**src/rtl/dco_freq_meter_pkg.sv**
```systemverilog
// dco_meas_pkg: shared types and helpers for the DCO frequency meter.
//   meas_state_e : measurement FSM state encoding
//   GATE_SEL_W   : width of the gate window select
//   gate_len()   : gate window length in clk cycles, 2^(log2+sel)
package dco_meas_pkg;

  typedef enum logic [1:0] {
    IDLE   = 2'd0,
    SETTLE = 2'd1,
    COUNT  = 2'd2,
    DONE   = 2'd3
  } meas_state_e;

  localparam int GATE_SEL_W = 2;

  function automatic int unsigned gate_len(input int unsigned log2,
                                           input logic [GATE_SEL_W-1:0] sel);
    return 32'd1 << (log2 + 32'(sel));
  endfunction

endpackage

```
**src/rtl/dco_freq_meter_if.sv**
```systemverilog
// dco_freq_meter_if: control/result bundle between the frequency meter and its
// consumer (top-level readout mux or characterisation logic).
//   start, cont, gate_sel  : measurement request, continuous mode, window select
//   result, result_valid   : last completed count and its valid flag
//   result_ack             : consumer acknowledge
//   ovf, overrun, busy     : saturation flag, overwrite pulse, FSM not idle
//   peak_clr, cnt_min/max  : only with DCO_FREQ_METER_PEAK_EN defined
// Modports: slave = the meter, master = the consumer.
interface dco_freq_meter_if #(
  parameter int CNT_W = 12
);
  import dco_meas_pkg::*;

  logic                  start;
  logic                  cont;
  logic [GATE_SEL_W-1:0] gate_sel;
  logic [CNT_W-1:0]      result;
  logic                  result_valid;
  logic                  result_ack;
  logic                  ovf;
  logic                  overrun;
  logic                  busy;
`ifdef DCO_FREQ_METER_PEAK_EN
  logic                  peak_clr;
  logic [CNT_W-1:0]      cnt_min;
  logic [CNT_W-1:0]      cnt_max;
`endif

  modport slave (
    input  start, cont, gate_sel, result_ack,
    output result, result_valid, ovf, overrun, busy
`ifdef DCO_FREQ_METER_PEAK_EN
    , input  peak_clr
    , output cnt_min, cnt_max
`endif
  );

  modport master (
    output start, cont, gate_sel, result_ack,
    input  result, result_valid, ovf, overrun, busy
`ifdef DCO_FREQ_METER_PEAK_EN
    , output peak_clr
    , input  cnt_min, cnt_max
`endif
  );

endinterface

```
**src/rtl/dco_freq_meter_edge_sync.sv**
```systemverilog
// dco_edge_sync: brings an asynchronous DCO tap into the clk domain through
// SYNC_STAGES flops plus one delay flop and emits a one-cycle pulse on each
// synchronised 0->1 transition.
//   clk, rst_n : system clock, asynchronous active-low reset
//   async_i    : asynchronous input (DCO output)
//   edge_o     : rising-edge pulse in the clk domain
// Inputs faster than fclk/2 alias; that is not detected here.
module dco_edge_sync #(
  parameter int SYNC_STAGES = 2
) (
  input  logic clk,
  input  logic rst_n,
  input  logic async_i,
  output logic edge_o
);

  logic [SYNC_STAGES-1:0] sync_q;
  logic                   dly_q;

  always_ff @(posedge clk or negedge rst_n) begin
    if (!rst_n) begin
      sync_q <= '0;
      dly_q  <= 1'b0;
    end else begin
      sync_q <= {sync_q[SYNC_STAGES-2:0], async_i};
      dly_q  <= sync_q[SYNC_STAGES-1];
    end
  end

  assign edge_o = sync_q[SYNC_STAGES-1] & ~dly_q;

endmodule

```
**src/rtl/dco_freq_meter.sv**
```systemverilog
// dco_freq_meter: counts DCO rising edges over a gate window of
// 2^(GATE_LOG2+gate_sel) clk cycles and presents the count with a
// valid/ack handshake.
//   clk, rst_n : system clock, asynchronous active-low reset
//   ena        : design enable; low forces IDLE and clears result_valid
//   osc_in     : DCO output, asynchronous to clk
//   bus        : dco_freq_meter_if.slave (control, result, status)
// Optional: define DCO_FREQ_METER_PEAK_EN to add min/max tracking of results
// (bus.cnt_min, bus.cnt_max, bus.peak_clr).
//
// state  | meaning
// IDLE   | waiting for start; gate_sel latched on exit
// SETTLE | SYNC_STAGES cycles flushing stale synchroniser data; counters cleared
// COUNT  | N gate cycles, synchronised rising edges counted (saturating)
// DONE   | one cycle: publish result, then re-arm (cont) or return to IDLE
module dco_freq_meter
  import dco_meas_pkg::*;
#(
  parameter int CNT_W       = 12,
  parameter int GATE_LOG2   = 8,
  parameter int SYNC_STAGES = 2
) (
  input  logic               clk,
  input  logic               rst_n,
  input  logic               ena,
  input  logic               osc_in,
  dco_freq_meter_if.slave    bus
);

  localparam int WIN_W = GATE_LOG2 + 4;
  localparam int SET_W = (SYNC_STAGES > 2) ? $clog2(SYNC_STAGES) : 1;

  meas_state_e           state_q, state_d;
  logic [GATE_SEL_W-1:0] gsel_q;
  logic [SET_W-1:0]      settle_q;
  logic [WIN_W-1:0]      win_q;
  logic [WIN_W-1:0]      win_last;
  logic [CNT_W-1:0]      cnt_q;
  logic                  sat_q;
  logic [CNT_W-1:0]      result_q;
  logic                  valid_q;
  logic                  ovf_q;
  logic                  overrun_q;
  logic                  osc_edge;

  logic busy, arm, settle_st, count_st, done_st, settle_load;

  dco_edge_sync #(.SYNC_STAGES(SYNC_STAGES)) u_edge_sync (
    .clk     (clk),
    .rst_n   (rst_n),
    .async_i (osc_in),
    .edge_o  (osc_edge)
  );

  assign win_last = WIN_W'(gate_len(GATE_LOG2, gsel_q) - 32'd1);

  // State register
  always_ff @(posedge clk or negedge rst_n) begin
    if (!rst_n) state_q <= IDLE;
    else        state_q <= state_d;
  end

  // Next-state logic
  always_comb begin
    state_d = state_q;
    if (!ena) begin
      state_d = IDLE;
    end else begin
      unique case (state_q)
        IDLE:    if (bus.start) state_d = SETTLE;
        SETTLE:  if (settle_q == '0) state_d = COUNT;
        COUNT:   if (win_q == win_last) state_d = DONE;
        DONE:    state_d = bus.cont ? SETTLE : IDLE;
        default: state_d = IDLE;
      endcase
    end
  end

  // Output / strobe decode
  always_comb begin
    busy        = (state_q != IDLE);
    arm         = ena && (state_q == IDLE) && bus.start;
    settle_st   = (state_q == SETTLE);
    count_st    = (state_q == COUNT);
    done_st     = ena && (state_q == DONE);
    settle_load = (state_d == SETTLE) && (state_q != SETTLE);
  end

  // Gate select is frozen for the whole window.
  always_ff @(posedge clk or negedge rst_n) begin
    if (!rst_n)   gsel_q <= '0;
    else if (arm) gsel_q <= bus.gate_sel;
  end

  always_ff @(posedge clk or negedge rst_n) begin
    if (!rst_n)              settle_q <= '0;
    else if (settle_load)    settle_q <= SET_W'(SYNC_STAGES - 1);
    else if (settle_st)      settle_q <= settle_q - 1'b1;
  end

  // sat_q records an edge lost at full scale; the count itself never wraps.
  always_ff @(posedge clk or negedge rst_n) begin
    if (!rst_n) begin
      win_q <= '0;
      cnt_q <= '0;
      sat_q <= 1'b0;
    end else if (settle_st) begin
      win_q <= '0;
      cnt_q <= '0;
      sat_q <= 1'b0;
    end else if (count_st) begin
      win_q <= win_q + 1'b1;
      if (osc_edge) begin
        if (&cnt_q) sat_q <= 1'b1;
        else        cnt_q <= cnt_q + 1'b1;
      end
    end
  end

  // DONE takes priority over a same-cycle ack, so fresh data is never dropped.
  always_ff @(posedge clk or negedge rst_n) begin
    if (!rst_n) begin
      result_q  <= '0;
      valid_q   <= 1'b0;
      ovf_q     <= 1'b0;
      overrun_q <= 1'b0;
    end else begin
      overrun_q <= 1'b0;
      if (!ena) begin
        valid_q <= 1'b0;
      end else if (done_st) begin
        result_q  <= cnt_q;
        ovf_q     <= sat_q;
        valid_q   <= 1'b1;
        overrun_q <= valid_q & ~bus.result_ack;
      end else if (bus.result_ack) begin
        valid_q <= 1'b0;
      end
    end
  end

`ifdef DCO_FREQ_METER_PEAK_EN
  logic [CNT_W-1:0] min_q, max_q;

  // A clear coinciding with DONE restarts tracking from the new result.
  always_ff @(posedge clk or negedge rst_n) begin
    if (!rst_n) begin
      min_q <= '1;
      max_q <= '0;
    end else if (bus.peak_clr && done_st) begin
      min_q <= cnt_q;
      max_q <= cnt_q;
    end else if (bus.peak_clr) begin
      min_q <= '1;
      max_q <= '0;
    end else if (done_st) begin
      if (cnt_q < min_q) min_q <= cnt_q;
      if (cnt_q > max_q) max_q <= cnt_q;
    end
  end

  assign bus.cnt_min = min_q;
  assign bus.cnt_max = max_q;
`endif

  assign bus.result       = result_q;
  assign bus.result_valid = valid_q;
  assign bus.ovf          = ovf_q;
  assign bus.overrun      = overrun_q;
  assign bus.busy         = busy;

endmodule

```
**src/flat_wrapper.sv**
```systemverilog
// flat-port wrapper written by rule: the top's interface ports become plain ports
module dco_freq_meter_flat import dco_meas_pkg::*;
#(
  parameter int CNT_W       = 12,
  parameter int GATE_LOG2   = 8,
  parameter int SYNC_STAGES = 2
)
  (clk, rst_n, ena, osc_in, bus_start, bus_cont, bus_gate_sel, bus_result_ack, bus_result, bus_result_valid, bus_ovf, bus_overrun, bus_busy);
  dco_freq_meter_if #(.CNT_W(CNT_W)) bus_i ();
  input  logic clk;
  input  logic rst_n;
  input  logic ena;
  input  logic osc_in;
  input wire logic [$bits(bus_i.start)-1:0] bus_start;
  input wire logic [$bits(bus_i.cont)-1:0] bus_cont;
  input wire logic [$bits(bus_i.gate_sel)-1:0] bus_gate_sel;
  input wire logic [$bits(bus_i.result_ack)-1:0] bus_result_ack;
  output wire logic [$bits(bus_i.result)-1:0] bus_result;
  output wire logic [$bits(bus_i.result_valid)-1:0] bus_result_valid;
  output wire logic [$bits(bus_i.ovf)-1:0] bus_ovf;
  output wire logic [$bits(bus_i.overrun)-1:0] bus_overrun;
  output wire logic [$bits(bus_i.busy)-1:0] bus_busy;
  assign bus_i.start = bus_start;
  assign bus_i.cont = bus_cont;
  assign bus_i.gate_sel = bus_gate_sel;
  assign bus_i.result_ack = bus_result_ack;
  assign bus_result = bus_i.result;
  assign bus_result_valid = bus_i.result_valid;
  assign bus_ovf = bus_i.ovf;
  assign bus_overrun = bus_i.overrun;
  assign bus_busy = bus_i.busy;
  dco_freq_meter #(.CNT_W(CNT_W), .GATE_LOG2(GATE_LOG2), .SYNC_STAGES(SYNC_STAGES)) u_core (.clk(clk), .rst_n(rst_n), .ena(ena), .osc_in(osc_in), .bus(bus_i));
endmodule
```
**config.mk**
```make
export PLATFORM = ihp-sg13g2
export DESIGN_NAME = dco_freq_meter_flat
export DESIGN_NICKNAME = d
export VERILOG_FILES = /design/src/rtl/dco_freq_meter_pkg.sv /design/src/rtl/dco_freq_meter_if.sv /design/src/rtl/dco_freq_meter_edge_sync.sv /design/src/rtl/dco_freq_meter.sv /design/src/flat_wrapper.sv
export SDC_FILE = /design/constraint.sdc
export NUM_CORES = 1
export LEC_CHECK = 0
export ABC_AREA = 0
export CELL_PAD_IN_SITES_DETAIL_PLACEMENT = 1
export CELL_PAD_IN_SITES_GLOBAL_PLACEMENT = 1
export CORE_MARGIN = 20
export CORE_UTILIZATION = 50
export CTS_CLUSTER_SIZE = 4
export DETAILED_ROUTE_END_ITERATION = 16
export DONT_BUFFER_PORTS = 1
export GPL_TIMING_DRIVEN = 1
export PLACE_DENSITY = 0.78
export SLEW_MARGIN = 20
export SYNTH_ARGS = -nofsm -noshare
export SYNTH_HDL_FRONTEND = slang
export SYNTH_SLANG_ARGS = --single-unit
```
**constraint.sdc**
```tcl
create_clock -name clk -period 1.7 [get_ports clk]
set_clock_uncertainty 0.1 [all_clocks]
set_input_delay 0.34 -clock clk [delete_from_list [all_inputs] [get_ports clk]]
set_output_delay 0.34 -clock clk [all_outputs]
set_load 0.005 [all_outputs]
```
# Yosys cells after proc, flatten, opt, wreduce, memory -nomap -nowiden
# Index checks and enable logic that the tools add are counted.
word_totals:
  in_bits: 9
  latchBits: 0
  regBits: 48
  mem_count: 0
  romBits: 0
  mem_bits_rw: 0
classes:
  div_mod_pow: 0
  bitwise_logic: 4
  eq_ne: 8
  add_sub_neg: 5
  magnitude_cmp: 0
  n_shift: 1
  n_mul: 0
  n_mux: 23
  reduce_logical: 14
op_table:
  columns: ["op", "n"]
  rows:
  - ["12-bit two-way mux", 6]
  - ["1-bit by 32-bit << shifter with 12-bit output, first input constant", 1]
  - ["12-bit by 1-bit adder with 12-bit output, second input constant", 2]
  - ["12-bit == test", 1]
  - ["1-bit two-way mux", 12]
  - ["12-bit AND reduction", 1]
  - ["12-bit by 1-bit subtractor with 12-bit output, second input constant", 1]
  - ["2-bit nonzero test", 5]
  - ["2-bit two-way mux", 4]
  - ["2-bit case mux with 4 select lines", 1]
  - ["3-bit AND reduction", 2]
  - ["4-bit by 2-bit adder with 5-bit output, first input constant", 1]
  - ["2-bit by 1-bit == test with 1-bit output, second input constant", 2]
  - ["2-bit == test, second input constant", 2]
  - ["1-bit logical AND", 4]
  - ["2-bit by 1-bit inequality test with 1-bit output, second input constant", 2]
  - ["3-bit by 1-bit inequality test with 1-bit output, second input constant", 1]
  - ["1-bit bitwise AND", 2]
  - ["2-bit logical NOT", 1]
  - ["1-bit NOT", 2]
  - ["2-bit AND reduction", 1]
  - ["1-bit subtractor, second input constant", 1]

# Longest topological paths before layout
# Gate-level depths: netlist (run 1).
depth:
  word_depth: 10
  mapped_depth: 6
  depth_no_buf: 5

# Hierarchy
# From an unflattened synthesis (run 1), not the netlist that was laid out.
hier_totals:
  hier_cells: 234
  area_unflattened_um2: 4220.3
modules_own_cells:
  columns: ["module", "cells_each", "area_per_inst_um2", "n_inst"]
  rows:
  - ["dco_freq_meter", 230, 4060.6, 1]
  - ["dco_edge_sync", 4, 159.7, 1]

# Worst setup path before layout (run 1)
# OpenSTA, ideal clock, no wires.
synth_timing:
  path_type: "register -> register"
  from: "register u_core.cnt_q[4]"
  to: "register u_core.cnt_q[1]"
  t_arrival_ps: 1088
  path_slack_ps: 395
  period_less_slack_ps: 1305
  path_stages_with_launch: 6
  setup_time_ps: 117
  path_cell_list: "dfrbpq_1 -> and4_2 -> nand4_1 -> o21ai_1 -> a21o_1 -> a21o_1"
synth_via:
  elab_chain_len: 3
synth_rtl:
  columns: ["element", "line_no", "text"]
  rows:
  - ["from (decl)", "dco_freq_meter.sv:38", "logic [CNT_W-1:0] cnt_q;"]
  - ["from (signal assigned)", "dco_freq_meter.sv:115", "else cnt_q <= cnt_q + 1'b1;"]
  - ["12-bit AND reduction", "dco_freq_meter.sv:114", "if (&cnt_q) sat_q <= 1'b1;"]
  - ["2-bit by 1-bit inequality test with 1-bit output (no source line)", null, null]
  - ["3-bit AND reduction (no source line)", null, null]
# Every way passes these cells.
# A chain may end at the register's enable or synchronous reset.

# Final worst setup path (run 1)
# Ends and elaborated chain as after synthesis.

==> impl_metrics.tcl, run 1 <==
set metrics [dict create \
    r2r_cells 5 \
    dp.final_hpwl_um 5240 \
    numPortBuffers 0 \
    rsz0062_at_grt "no" \
    clk_latency_ps 230 \
    grt_max_degree 49 \
    fin_hold_ws_ps 37.1 \
    crit_top_cell "a21o_1" \
    status "completed" \
    ys_seq_elements 48 \
    yosysWarningCount 1 \
    syn_area_mm2 0.00416 \
    antenna_left 0 \
    slew_violations 0 \
    area_growth_syn_to_layout_pct 3.58 \
    viasPerCell 7.16 \
    critical_path.cell_chain "and4_2, nand4_1, o21ai_1, a21o_1, a21o_1" \
    drtIter0Drc 134 \
    synth.avg_cell_area_um2 17.9 \
    start_kind "register" \
    antenna_found_initial 0 \
    vias 1753 \
    nFillCells 517 \
    place_congestion 0.474 \
    min_from "osc_in" \
    clkSinkCount 48 \
    arrival_ps 1600 \
    crit_required_ps 1710 \
    whs_path_depth 0 \
    synthTopCellsByArea "dfrbpq_1 (57%), mux2_1 (6.5%), o21ai_1 (5.0%)" \
    cts_setup_buffers 0 \
    layout_min_cycle_time_ps 1580 \
    fmax_mhz 631 \
    tap_cells 0 \
    setup_slack_ps 116 \
    switching_share_pct 17.9 \
    drv_fanout 0 \
    r2r-start "u_core.cnt_q[4]" \
    finalNetCount 256 \
    ir_drop_mv 3.22 \
    cts_tree "done" \
    drc 0 \
    insertedDiodeCount 0 \
    crit_type "reg -> reg" \
    finalHoldViolCount 0 \
    min_to "u_core.u_edge_sync.sync_q[0]" \
    syn_inst 233 \
    p_per_area_mw_per_mm2 528 \
    p_int_mw 1.87 \
    num_io_pins 25 \
    ys.flop_type "dfrbpq_1" \
    cts_root_buf "buf_4" \
    die_h_um 131 \
    finalSetupViolations 0 \
    rr_endpoint "u_core.cnt_q[1]" \
    end_kind "register" \
    dieArea_mm2 0.0172 \
    max_slew_margin_pct 84.1 \
    clkPwrFrac_pct 18.9 \
    crit_path_top_delay_cell "o21ai_1" \
    drv_cap 0 \
    worst_slew_pin_slew_ps 399 \
    drive_gt1_share_pct 5.31 \
    rrSetupSlack_ps 120 \
    seqCellArea_mm2 0.00235 \
    syn_nets 242 \
    tns_ps 0 \
    yosysMostFrequentCell "dfrbpq_1" \
    cts.repair.resized 0 \
    synth_common_cells "dfrbpq_1 (48), o21ai_1 (23), nand2_1 (21)" \
    die_x_um 131 \
    min_period_over_period_pct 93.2 \
    hold_buffers 0 \
    clk_pin_slew_ps 40 \
    grt_pass1_wl_um 11500 \
    drt-total-wl_um 7180 \
    cts_max_path_buffers 2 \
    grt_pass1_vias 1819 \
    grt-ovfl-total 0 \
    p_sw_mw 0.408 \
    combPwrFrac_pct 8.4 \
    cts_buffers 9 \
    synth_area_leader_cell "dfrbpq_1" \
    drt_pass1_iterations 4 \
    p_seq_share_pct 72.7 \
    core_mm2 0.00789 \
    cp_max_fo 7 \
    synth_cell_type_count 28 \
    slowest_delay_ps 360 \
    grt.total_usage_pct 5.87 \
    p_leak_nw 216 \
    wl_per_cell_um 29.3 \
    multi_input_area_mm2 0.00169 \
    seq_area_frac_synth_pct 56.5 \
    hp-class "in -> reg" \
    synth_top_area_share_pct 56.5 \
    dpl_worst_slack_ps 153 \
    initial_utilization_pct 52.7 \
    rows 23 \
    htree_levels 3 \
]
==> registers in the layout, summed over array words and instances, names as in the netlist <==
signal                     flops
u_core.win_q                  12
u_core.state_q                 2
u_core.settle_q                1
u_core.u_edge_sync.dly_q       1
u_core.bus.ovf                 1
u_core.bus.result             12
u_core.sat_q                   1
u_core.u_edge_sync.sync_q      2
u_core.bus.result_valid        1
u_core.gsel_q                  2
u_core.bus.overrun             1
u_core.cnt_q                  12
==> cell families (layout without fill, tap and decap cells) <==
| logic type | after synthesis | in the layout | share of synthesized area [%] |
|---|---|---|---|
| DFF | 48 | 48 | 56.5 |
| xor gates and xnor gates | 3 | 3 | 1.05 |
| AOI/OAI and AO/OA | 46 | 46 | 10.8 |
| muxes | 16 | 16 | 7.02 |
| buffers and inverters | 20 | 32 | 2.97 |
| and+or+nand+nor | 100 | 100 | 21.7 |
==> through the flow <==
step | util (%) | cells | total power [mW] | area (um^2)
global placement | 53.0 | 236 | 1.85 | 4180
CTS | 54.6 | 245 | 2.29 | 4310
detailed placement | 53.0 | 236 | 1.86 | 4180
floorplan | - | 233 | 1.80 | 4160
finish | 54.6 | 245 | 2.28 | 4310
global route | 54.6 | 245 | 2.35 | 4310
==> area by class of cell <==
cell class | count | area share (%)
clock buffers | 9 | 3.03
multi-input cells | 165 | 39.1
inverters | 14 | 1.77
repair buffers | 9 | 1.52
flip-flops and latches | 48 | 54.6
==> metal layers <==
| layer | wire length [um] | part of all wire, % | vias up | track usage [%] |
|---|---|---|---|---|
| Metal1 | - | - | 894 | - |
| Metal4 | 144 | 2.0 | 0 | 0 |
| Metal5 | 0 | 0 | - | 0 |
| Metal2 | 4060 | 56 | 827 | 15.9 |
| Metal3 | 2980 | 41 | 32 | 8.54 |
==> worst max-delay path: cells and delay by family, from the launching register on <==
family / cells / cell delay [ps]
DFF: 1 / 250
and+or+nand+nor: 2 / 470
AOI/OAI and AO/OA: 3 / 650
==> how the worst max path moves through the flow <==
stage                                from         endpoint  slack, ps  depth (start not counted)
after floorplan           u_core.cnt_q[4]  u_core.cnt_q[1]        400                          5
after detailed placement  u_core.cnt_q[4]  u_core.cnt_q[1]        150                          5
after CTS                 u_core.cnt_q[4]  u_core.cnt_q[1]        130                          5
after global routing      u_core.cnt_q[4]  u_core.cnt_q[1]          9                          5
final                     u_core.cnt_q[4]  u_core.cnt_q[1]        120                          5
after global placement    u_core.cnt_q[4]  u_core.cnt_q[1]        270                          5
==> layout by cell type (no fill, tap or decap), drive strengths merged, types with 4 or more instances in the layout <==
| master | synthesis | final |
|---|---|---|
| nor3 | 16 | 16 |
| nor4 | 5 | 5 |
| nand2 | 21 | 21 |
| nand2b | 4 | 4 |
| o21ai | 23 | 23 |
| a22oi | 5 | 5 |
| nor2 | 15 | 15 |
| nor2b | 6 | 6 |
| a21oi | 13 | 13 |
| mux2 | 16 | 16 |
| dfrbpq | 48 | 48 |
| nand4 | 6 | 6 |
| inv | 14 | 14 |
| nand3 | 16 | 16 |
| and2 | 4 | 4 |
| buf | 6 | 18 |
| and4 | 4 | 4 |
==> power by group through the flow <==
stage	combinational, mW	sequential [mW]	clock [mW]
final	0.191	1.66	0.430
after global routing	0.211	1.66	0.481
after CTS	0.190	1.66	0.443
after detailed placement	0.189	1.68	0
after global placement	0.178	1.67	0
after floorplan	0.147	1.66	0
Note: power is estimated with default switching activity, not from simulation.
==> run 2: changes to the inputs <==
--- a/config.mk
+++ b/config.mk
@@ -9,12 +9,13 @@
 export CELL_PAD_IN_SITES_DETAIL_PLACEMENT = 1
 export CELL_PAD_IN_SITES_GLOBAL_PLACEMENT = 1
 export CORE_MARGIN = 20
-export CORE_UTILIZATION = 50
+export CORE_UTILIZATION = 51
+export CTS_BUF_LIST = sg13g2_buf_4 sg13g2_buf_8
 export CTS_CLUSTER_SIZE = 4
 export DETAILED_ROUTE_END_ITERATION = 16
 export DONT_BUFFER_PORTS = 1
 export GPL_TIMING_DRIVEN = 1
-export PLACE_DENSITY = 0.78
+export PLACE_DENSITY = 0.79
 export SLEW_MARGIN = 20
 export SYNTH_ARGS = -nofsm -noshare
 export SYNTH_HDL_FRONTEND = slang
==> run 2 against run 1 <==
Die area is 1.4% lower. Clock power hardly changed. Sequential power hardly changed. Register-to-register slack hardly changed. Cell count is 0.41% higher. Cell area is 0.17% higher. Highest routed layer unchanged.
==> impl_metrics.tcl, run 2 (synthesis gave the netlist of run 1 again) <==
set metrics [dict create \
    status "completed" \
    area_growth_syn_to_layout_pct 3.75 \
    initial_utilization_pct 53.3 \
    layout_commonest_cell "dfrbpq_1" \
    start_kind "register" \
    final_cells 246 \
    drv_cap 0 \
    max_slew_margin_pct 85.9 \
    grt_pass1_vias 1819 \
    setup_slack_ps 128 \
    insertedDiodeCount 0 \
    dp.final_hpwl_um 5290 \
    drtIter0Drc 82 \
    core_mm2 0.00780 \
    wl_per_cell_um 29.4 \
    hp-class "in -> reg" \
    min_from "osc_in" \
    dp_cells 237 \
    wl_metal4_um 35 \
    min_to "u_core.u_edge_sync.sync_q[0]" \
    clk_latency_ps 230 \
    rows 23 \
    p_leak_nw 210 \
    tap_cells 0 \
    antenna_found_initial 0 \
    end_kind "register" \
    whs_path_depth 0 \
    metal2Wirelength_um 4220 \
    num_io_pins 25 \
    drt-total-wl_um 7220 \
    cts_setup_buffers 0 \
    crit_start "u_core.cnt_q[4]" \
    arrival_ps 1590 \
    numPortBuffers 0 \
    hold_buffers 0 \
    grt_pass1_wl_um 11600 \
    drive_gt1_share_pct 5.28 \
    ir_drop_mv 2.63 \
    wl_metal3_um 2960 \
    layout_common_cells "dfrbpq_1 (48), o21ai_1 (23), nand2_1 (21), nand3_1 (16)" \
    crit_type "reg -> reg" \
    drc 0 \
    rr_endpoint "u_core.cnt_q[1]" \
    antenna_left 0 \
    finish.utilization_pct 55.3 \
    vias 1762 \
    crit_required_ps 1710 \
    slew_violations 0 \
    cts_tree "done" \
    grt-ovfl-total 0 \
    grt_max_degree 49 \
    clk_pin_slew_ps 40 \
    r2r_cells 5 \
    drt_pass1_iterations 4 \
    viasPerCell 7.16 \
    rsz0062_at_grt "no" \
    p_per_area_mw_per_mm2 528 \
    drv_fanout 0 \
    r2r-start "u_core.cnt_q[4]" \
    cts_buffers 9 \
    finalHoldViolCount 0 \
    grt.total_usage_pct 5.97 \
    min_period_over_period_pct 92.5 \
    place_congestion 0.477 \
    htree_levels 3 \
    rrSetupSlack_ps 130 \
    nFillCells 504 \
    cts_max_path_buffers 2 \
    clkSinkCount 48 \
    die_x_um 130 \
    fmax_mhz 636 \
    finalNetCount 257 \
    cp_max_fo 7 \
    cts.repair.resized 0 \
    tns_ps 0 \
    die_h_um 130 \
    dieArea_mm2 0.0170 \
    dpl_worst_slack_ps 180 \
    layout_min_cycle_time_ps 1570 \
    cts_root_buf "buf_4" \
    worst_slew_pin_slew_ps 355 \
    finalSetupViolations 0 \
]
-- run 2: cell types whose count changed in the layout (fill, tap and decap cells not counted), sizes merged --
| cell | previous run | this run |
|---|---|---|
| buf | 18 | 19 |
-- run 2: area by class of cell --
| cell class | count | area [um^2] | share of cell area (%) |
|---|---|---|---|
| Sequential cell | 48 | 2350 | 54.5 |
| Multi-Input combinational cell | 165 | 1690 | 39.1 |
| Clock buffer | 9 | 131 | 3.03 |
| Inverter | 14 | 76.2 | 1.77 |
| Timing Repair Buffer | 10 | 72.6 | 1.68 |
-- run 2: worst max-delay path, stage by stage (launching register included) --
cell and delay, ps:
dfrbpq_1 260, and4_2 230, nand4_1 240, o21ai_1 350, a21o_1 190, a21o_1 100
-- run 2: power breakdown --
group / switching [mW] / internal, mW / total, mW
logic: 0.122 / 0.0693 / 0.191
clock network: 0.234 / 0.195 / 0.428
registers: 0.0526 / 1.61 / 1.66
total: 0.408 / 1.87 / 2.28
-- run 2: worst max path at each step --
stage,endpoint
3_5_place_dp,u_core.cnt_q[1]
4_1_cts,u_core.cnt_q[1]
3_3_place_gp,u_core.cnt_q[1]
2_1_floorplan,u_core.cnt_q[1]
6_report,u_core.cnt_q[1]
5_1_grt,u_core.cnt_q[1]
-- run 2: routing by layer --
metal	GRT usage, %	share of wire [%]
Metal2	16.7	58
Metal3	8.30	41
Metal4	0	0.48
Metal5	0	0
-- run 2: per-stage QoR --
step / hold slack (ps) / area, um^2 / total power, mW
after floorplan: 83.6 / 4160 / 1.80
after global placement: 87.1 / 4190 / 1.85
after detailed placement: 89.1 / 4190 / 1.87
after CTS: 30.4 / 4320 / 2.29
after global routing: 9.80 / 4320 / 2.36
final: 38.4 / 4320 / 2.28
==> run 3: changes to the inputs <==
--- a/config.mk
+++ b/config.mk
@@ -9,13 +9,14 @@
 export CELL_PAD_IN_SITES_DETAIL_PLACEMENT = 1
 export CELL_PAD_IN_SITES_GLOBAL_PLACEMENT = 1
 export CORE_MARGIN = 20
-export CORE_UTILIZATION = 51
+export CORE_UTILIZATION = 46
 export CTS_BUF_LIST = sg13g2_buf_4 sg13g2_buf_8
 export CTS_CLUSTER_SIZE = 4
 export DETAILED_ROUTE_END_ITERATION = 16
 export DONT_BUFFER_PORTS = 1
 export GPL_TIMING_DRIVEN = 1
-export PLACE_DENSITY = 0.79
+export HOLD_SLACK_MARGIN = 0.05
+export PLACE_DENSITY = 0.75
 export SLEW_MARGIN = 20
 export SYNTH_ARGS = -nofsm -noshare
 export SYNTH_HDL_FRONTEND = slang
==> constraint.sdc (replaced) <==
create_clock -name clk -period 1.25 [get_ports clk]
set_clock_uncertainty 0.1 [all_clocks]
set_input_delay 0.25 -clock clk [delete_from_list [all_inputs] [get_ports clk]]
set_output_delay 0.25 -clock clk [all_outputs]
set_load 0.005 [all_outputs]
==> run 3 against run 2 <==
The flow now finishes with violations (fanout limit). Sequential share of layout area fell by 6.1 points. Critical path depth rose by 1. Die area rose by 7.5%. Clock-buffer cell count did not move. Global-route usage rose by 0.38 points. Sequential power rose by 34%. Combinational power rose by 95%. Cell count rose by 23%. Fmax rose by 26%. Register-to-register slack got worse by 120 ps. Sequential cell count did not move. Largest cell class unchanged.
==> impl_metrics.tcl, run 3 (synthesis gave the netlist of run 1 again) <==
set metrics [dict create \
    cts_tree "done" \
    slowest_delay_ps 190 \
    die_h_um 135 \
    finalSetupViolations 0 \
    tap_cells 0 \
    clkPwrFrac_pct 19.5 \
    layout_min_cycle_time_ps 1250 \
    finalHoldViolCount 0 \
    cts_max_path_buffers 2 \
    antenna_left 0 \
    clkSinkCount 48 \
    fmax_mhz 802 \
    cts_buffers 9 \
    place_area_mm2 0.00444 \
    p_leak_nw 224 \
    vias 1930 \
    final_cells 303 \
    violations "fanout limit" \
    viasPerCell 6.37 \
    p_seq_share_pct 69.0 \
    crit_path_top_delay_cell "dfrbpq_2" \
    crit_family "simple AND/OR/NAND/NOR gates" \
    end_kind "register" \
    die_x_um 135 \
    grt_pass1_wl_um 12700 \
    layout_common_cells "buf_1 (48), dfrbpq_1 (42), o21ai_1 (23), inv_1 (20), nand2_1 (20)" \
    tns_ps 0 \
    antenna_found_initial 0 \
    wl_per_cell_um 26.8 \
    drt_pass1_iterations 4 \
    rows 24 \
    num_io_pins 25 \
    ir_drop_mv 5.26 \
    max_slew_margin_pct 89.2 \
    switching_share_pct 19.3 \
    layout_commonest_cell "buf_1" \
    htree_levels 3 \
    crit_required_ps 1250 \
    p_per_area_mw_per_mm2 663 \
    grt_pass1_vias 2017 \
    finalNetCount 307 \
    drt-total-wl_um 8120 \
    grt_max_degree 34 \
    rsz0062_at_grt "yes" \
    clk_pin_slew_ps 50 \
    p_sw_mw 0.624 \
    slew_violations 0 \
    cp_max_fo 4 \
    core_mm2 0.00858 \
    grt-ovfl-total 0 \
    area_growth_syn_to_layout_pct 17.3 \
    dp_cells 271 \
    hp-class "reg -> reg" \
    finalInstanceArea_mm2 0.00488 \
    crit_type "reg -> reg" \
    drtIter0Drc 117 \
    worst_slew_pin_slew_ps 272 \
    place_congestion 0.480 \
    drv_cap 0 \
    grt.total_usage_pct 6.35 \
    drc 0 \
    drive_gt1_share_pct 10.2 \
    p_int_mw 2.61 \
    start_kind "register" \
    insertedDiodeCount 0 \
    crit_top_cell "o21ai_1" \
    status "complete, but fails checks" \
    arrival_ps 1250 \
    dp.final_hpwl_um 5660 \
    combPwrFrac_pct 11.5 \
    drv_fanout 1 \
    critPathBufInv 1 \
    clk_latency_ps 230 \
    cts_root_buf "buf_4" \
    numPortBuffers 0 \
    dieArea_mm2 0.0183 \
    min_period_over_period_pct 99.7 \
    initial_utilization_pct 48.5 \
    critical_path.cell_chain "and4_2, nand4_1, o21ai_1, buf_2, nand3_1, o21ai_1" \
]
run 3: cell count changes in the layout (fill, tap and decap cells not counted), moves of 3 or more:
cell	before	now
nor4_1	5	2
dfrbpq_1	48	42
buf_2	0	4
dlygate4sd3_1	0	6
dfrbpq_2	0	6
buf_1	10	48
nor4_2	0	3
inv_1	14	20
run 3: worst paths after layout:
path / start / to / slack, ps / cells past startpoint
min in group asynchronous: rst_n / u_core.cnt_q[9] / 120 / 1
hold reg to reg: u_core.u_edge_sync.sync_q[0] / u_core.u_edge_sync.sync_q[1] / 100 / 0
setup reg to reg: u_core.cnt_q[6] / u_core.cnt_q[2] / 4 / 6
setup / recovery: u_core.cnt_q[6] / u_core.cnt_q[2] / 4 / 6
hold / removal: u_core.u_edge_sync.sync_q[0] / u_core.u_edge_sync.sync_q[1] / 100 / 0
max in group asynchronous: rst_n / u_core.win_q[0] / 90 / 3
run 3: area by class of cell:
type                    instances  area [um^2]
flip-flops and latches         48         2360
fillers                       569         3700
repair buffers                 60          543
clock inverters                 7         38.1
multi-input cells             165         1730
clock buffers                   9          131
inverters                      14         78.0
run 3: power groups by stage:
stage	Sequential (mW)	Clock [mW]	Combinational, mW
floorplan	2.25	0	0.200
global placement	2.26	0	0.302
detailed placement	2.26	0	0.316
CTS	2.23	0.653	0.337
global route	2.24	0.712	0.418
finish	2.23	0.630	0.373
run 3: through the flow:
step | power [mW] | util [%] | hold slack [ps] | worst slack (ps)
floorplan | 2.45 | - | 83.6 | -14.3
global placement | 2.56 | 51.8 | 84.9 | 70.7
detailed placement | 2.58 | 51.8 | 86.1 | -29.0
CTS | 3.22 | 54.9 | 32.8 | 9.08
global route | 3.37 | 56.9 | 96.8 | -72.7
finish | 3.23 | 56.9 | 97.1 | 3.62
run 3: metal layers:
layer | vias to the layer above | track usage, % | share of wire [%] | routed length [um]
Metal1 | 1008 | - | - | -
Metal2 | 900 | 16.7 | 56 | 4570
Metal3 | 22 | 9.61 | 42 | 3410
Metal4 | 0 | 0 | 1.7 | 142
Metal5 | - | 0 | 0 | 0
run 3: repair_timing:
action | 4_1_cts | 5_1_grt
setup buffers | 2 | 5
endpoints found under the hold margin | 23 | 33
hold buffers | 5 | 2
pin swaps | 0 | 7
setup endpoints to repair | 1 | 17
gates resized for setup | 0 | 11
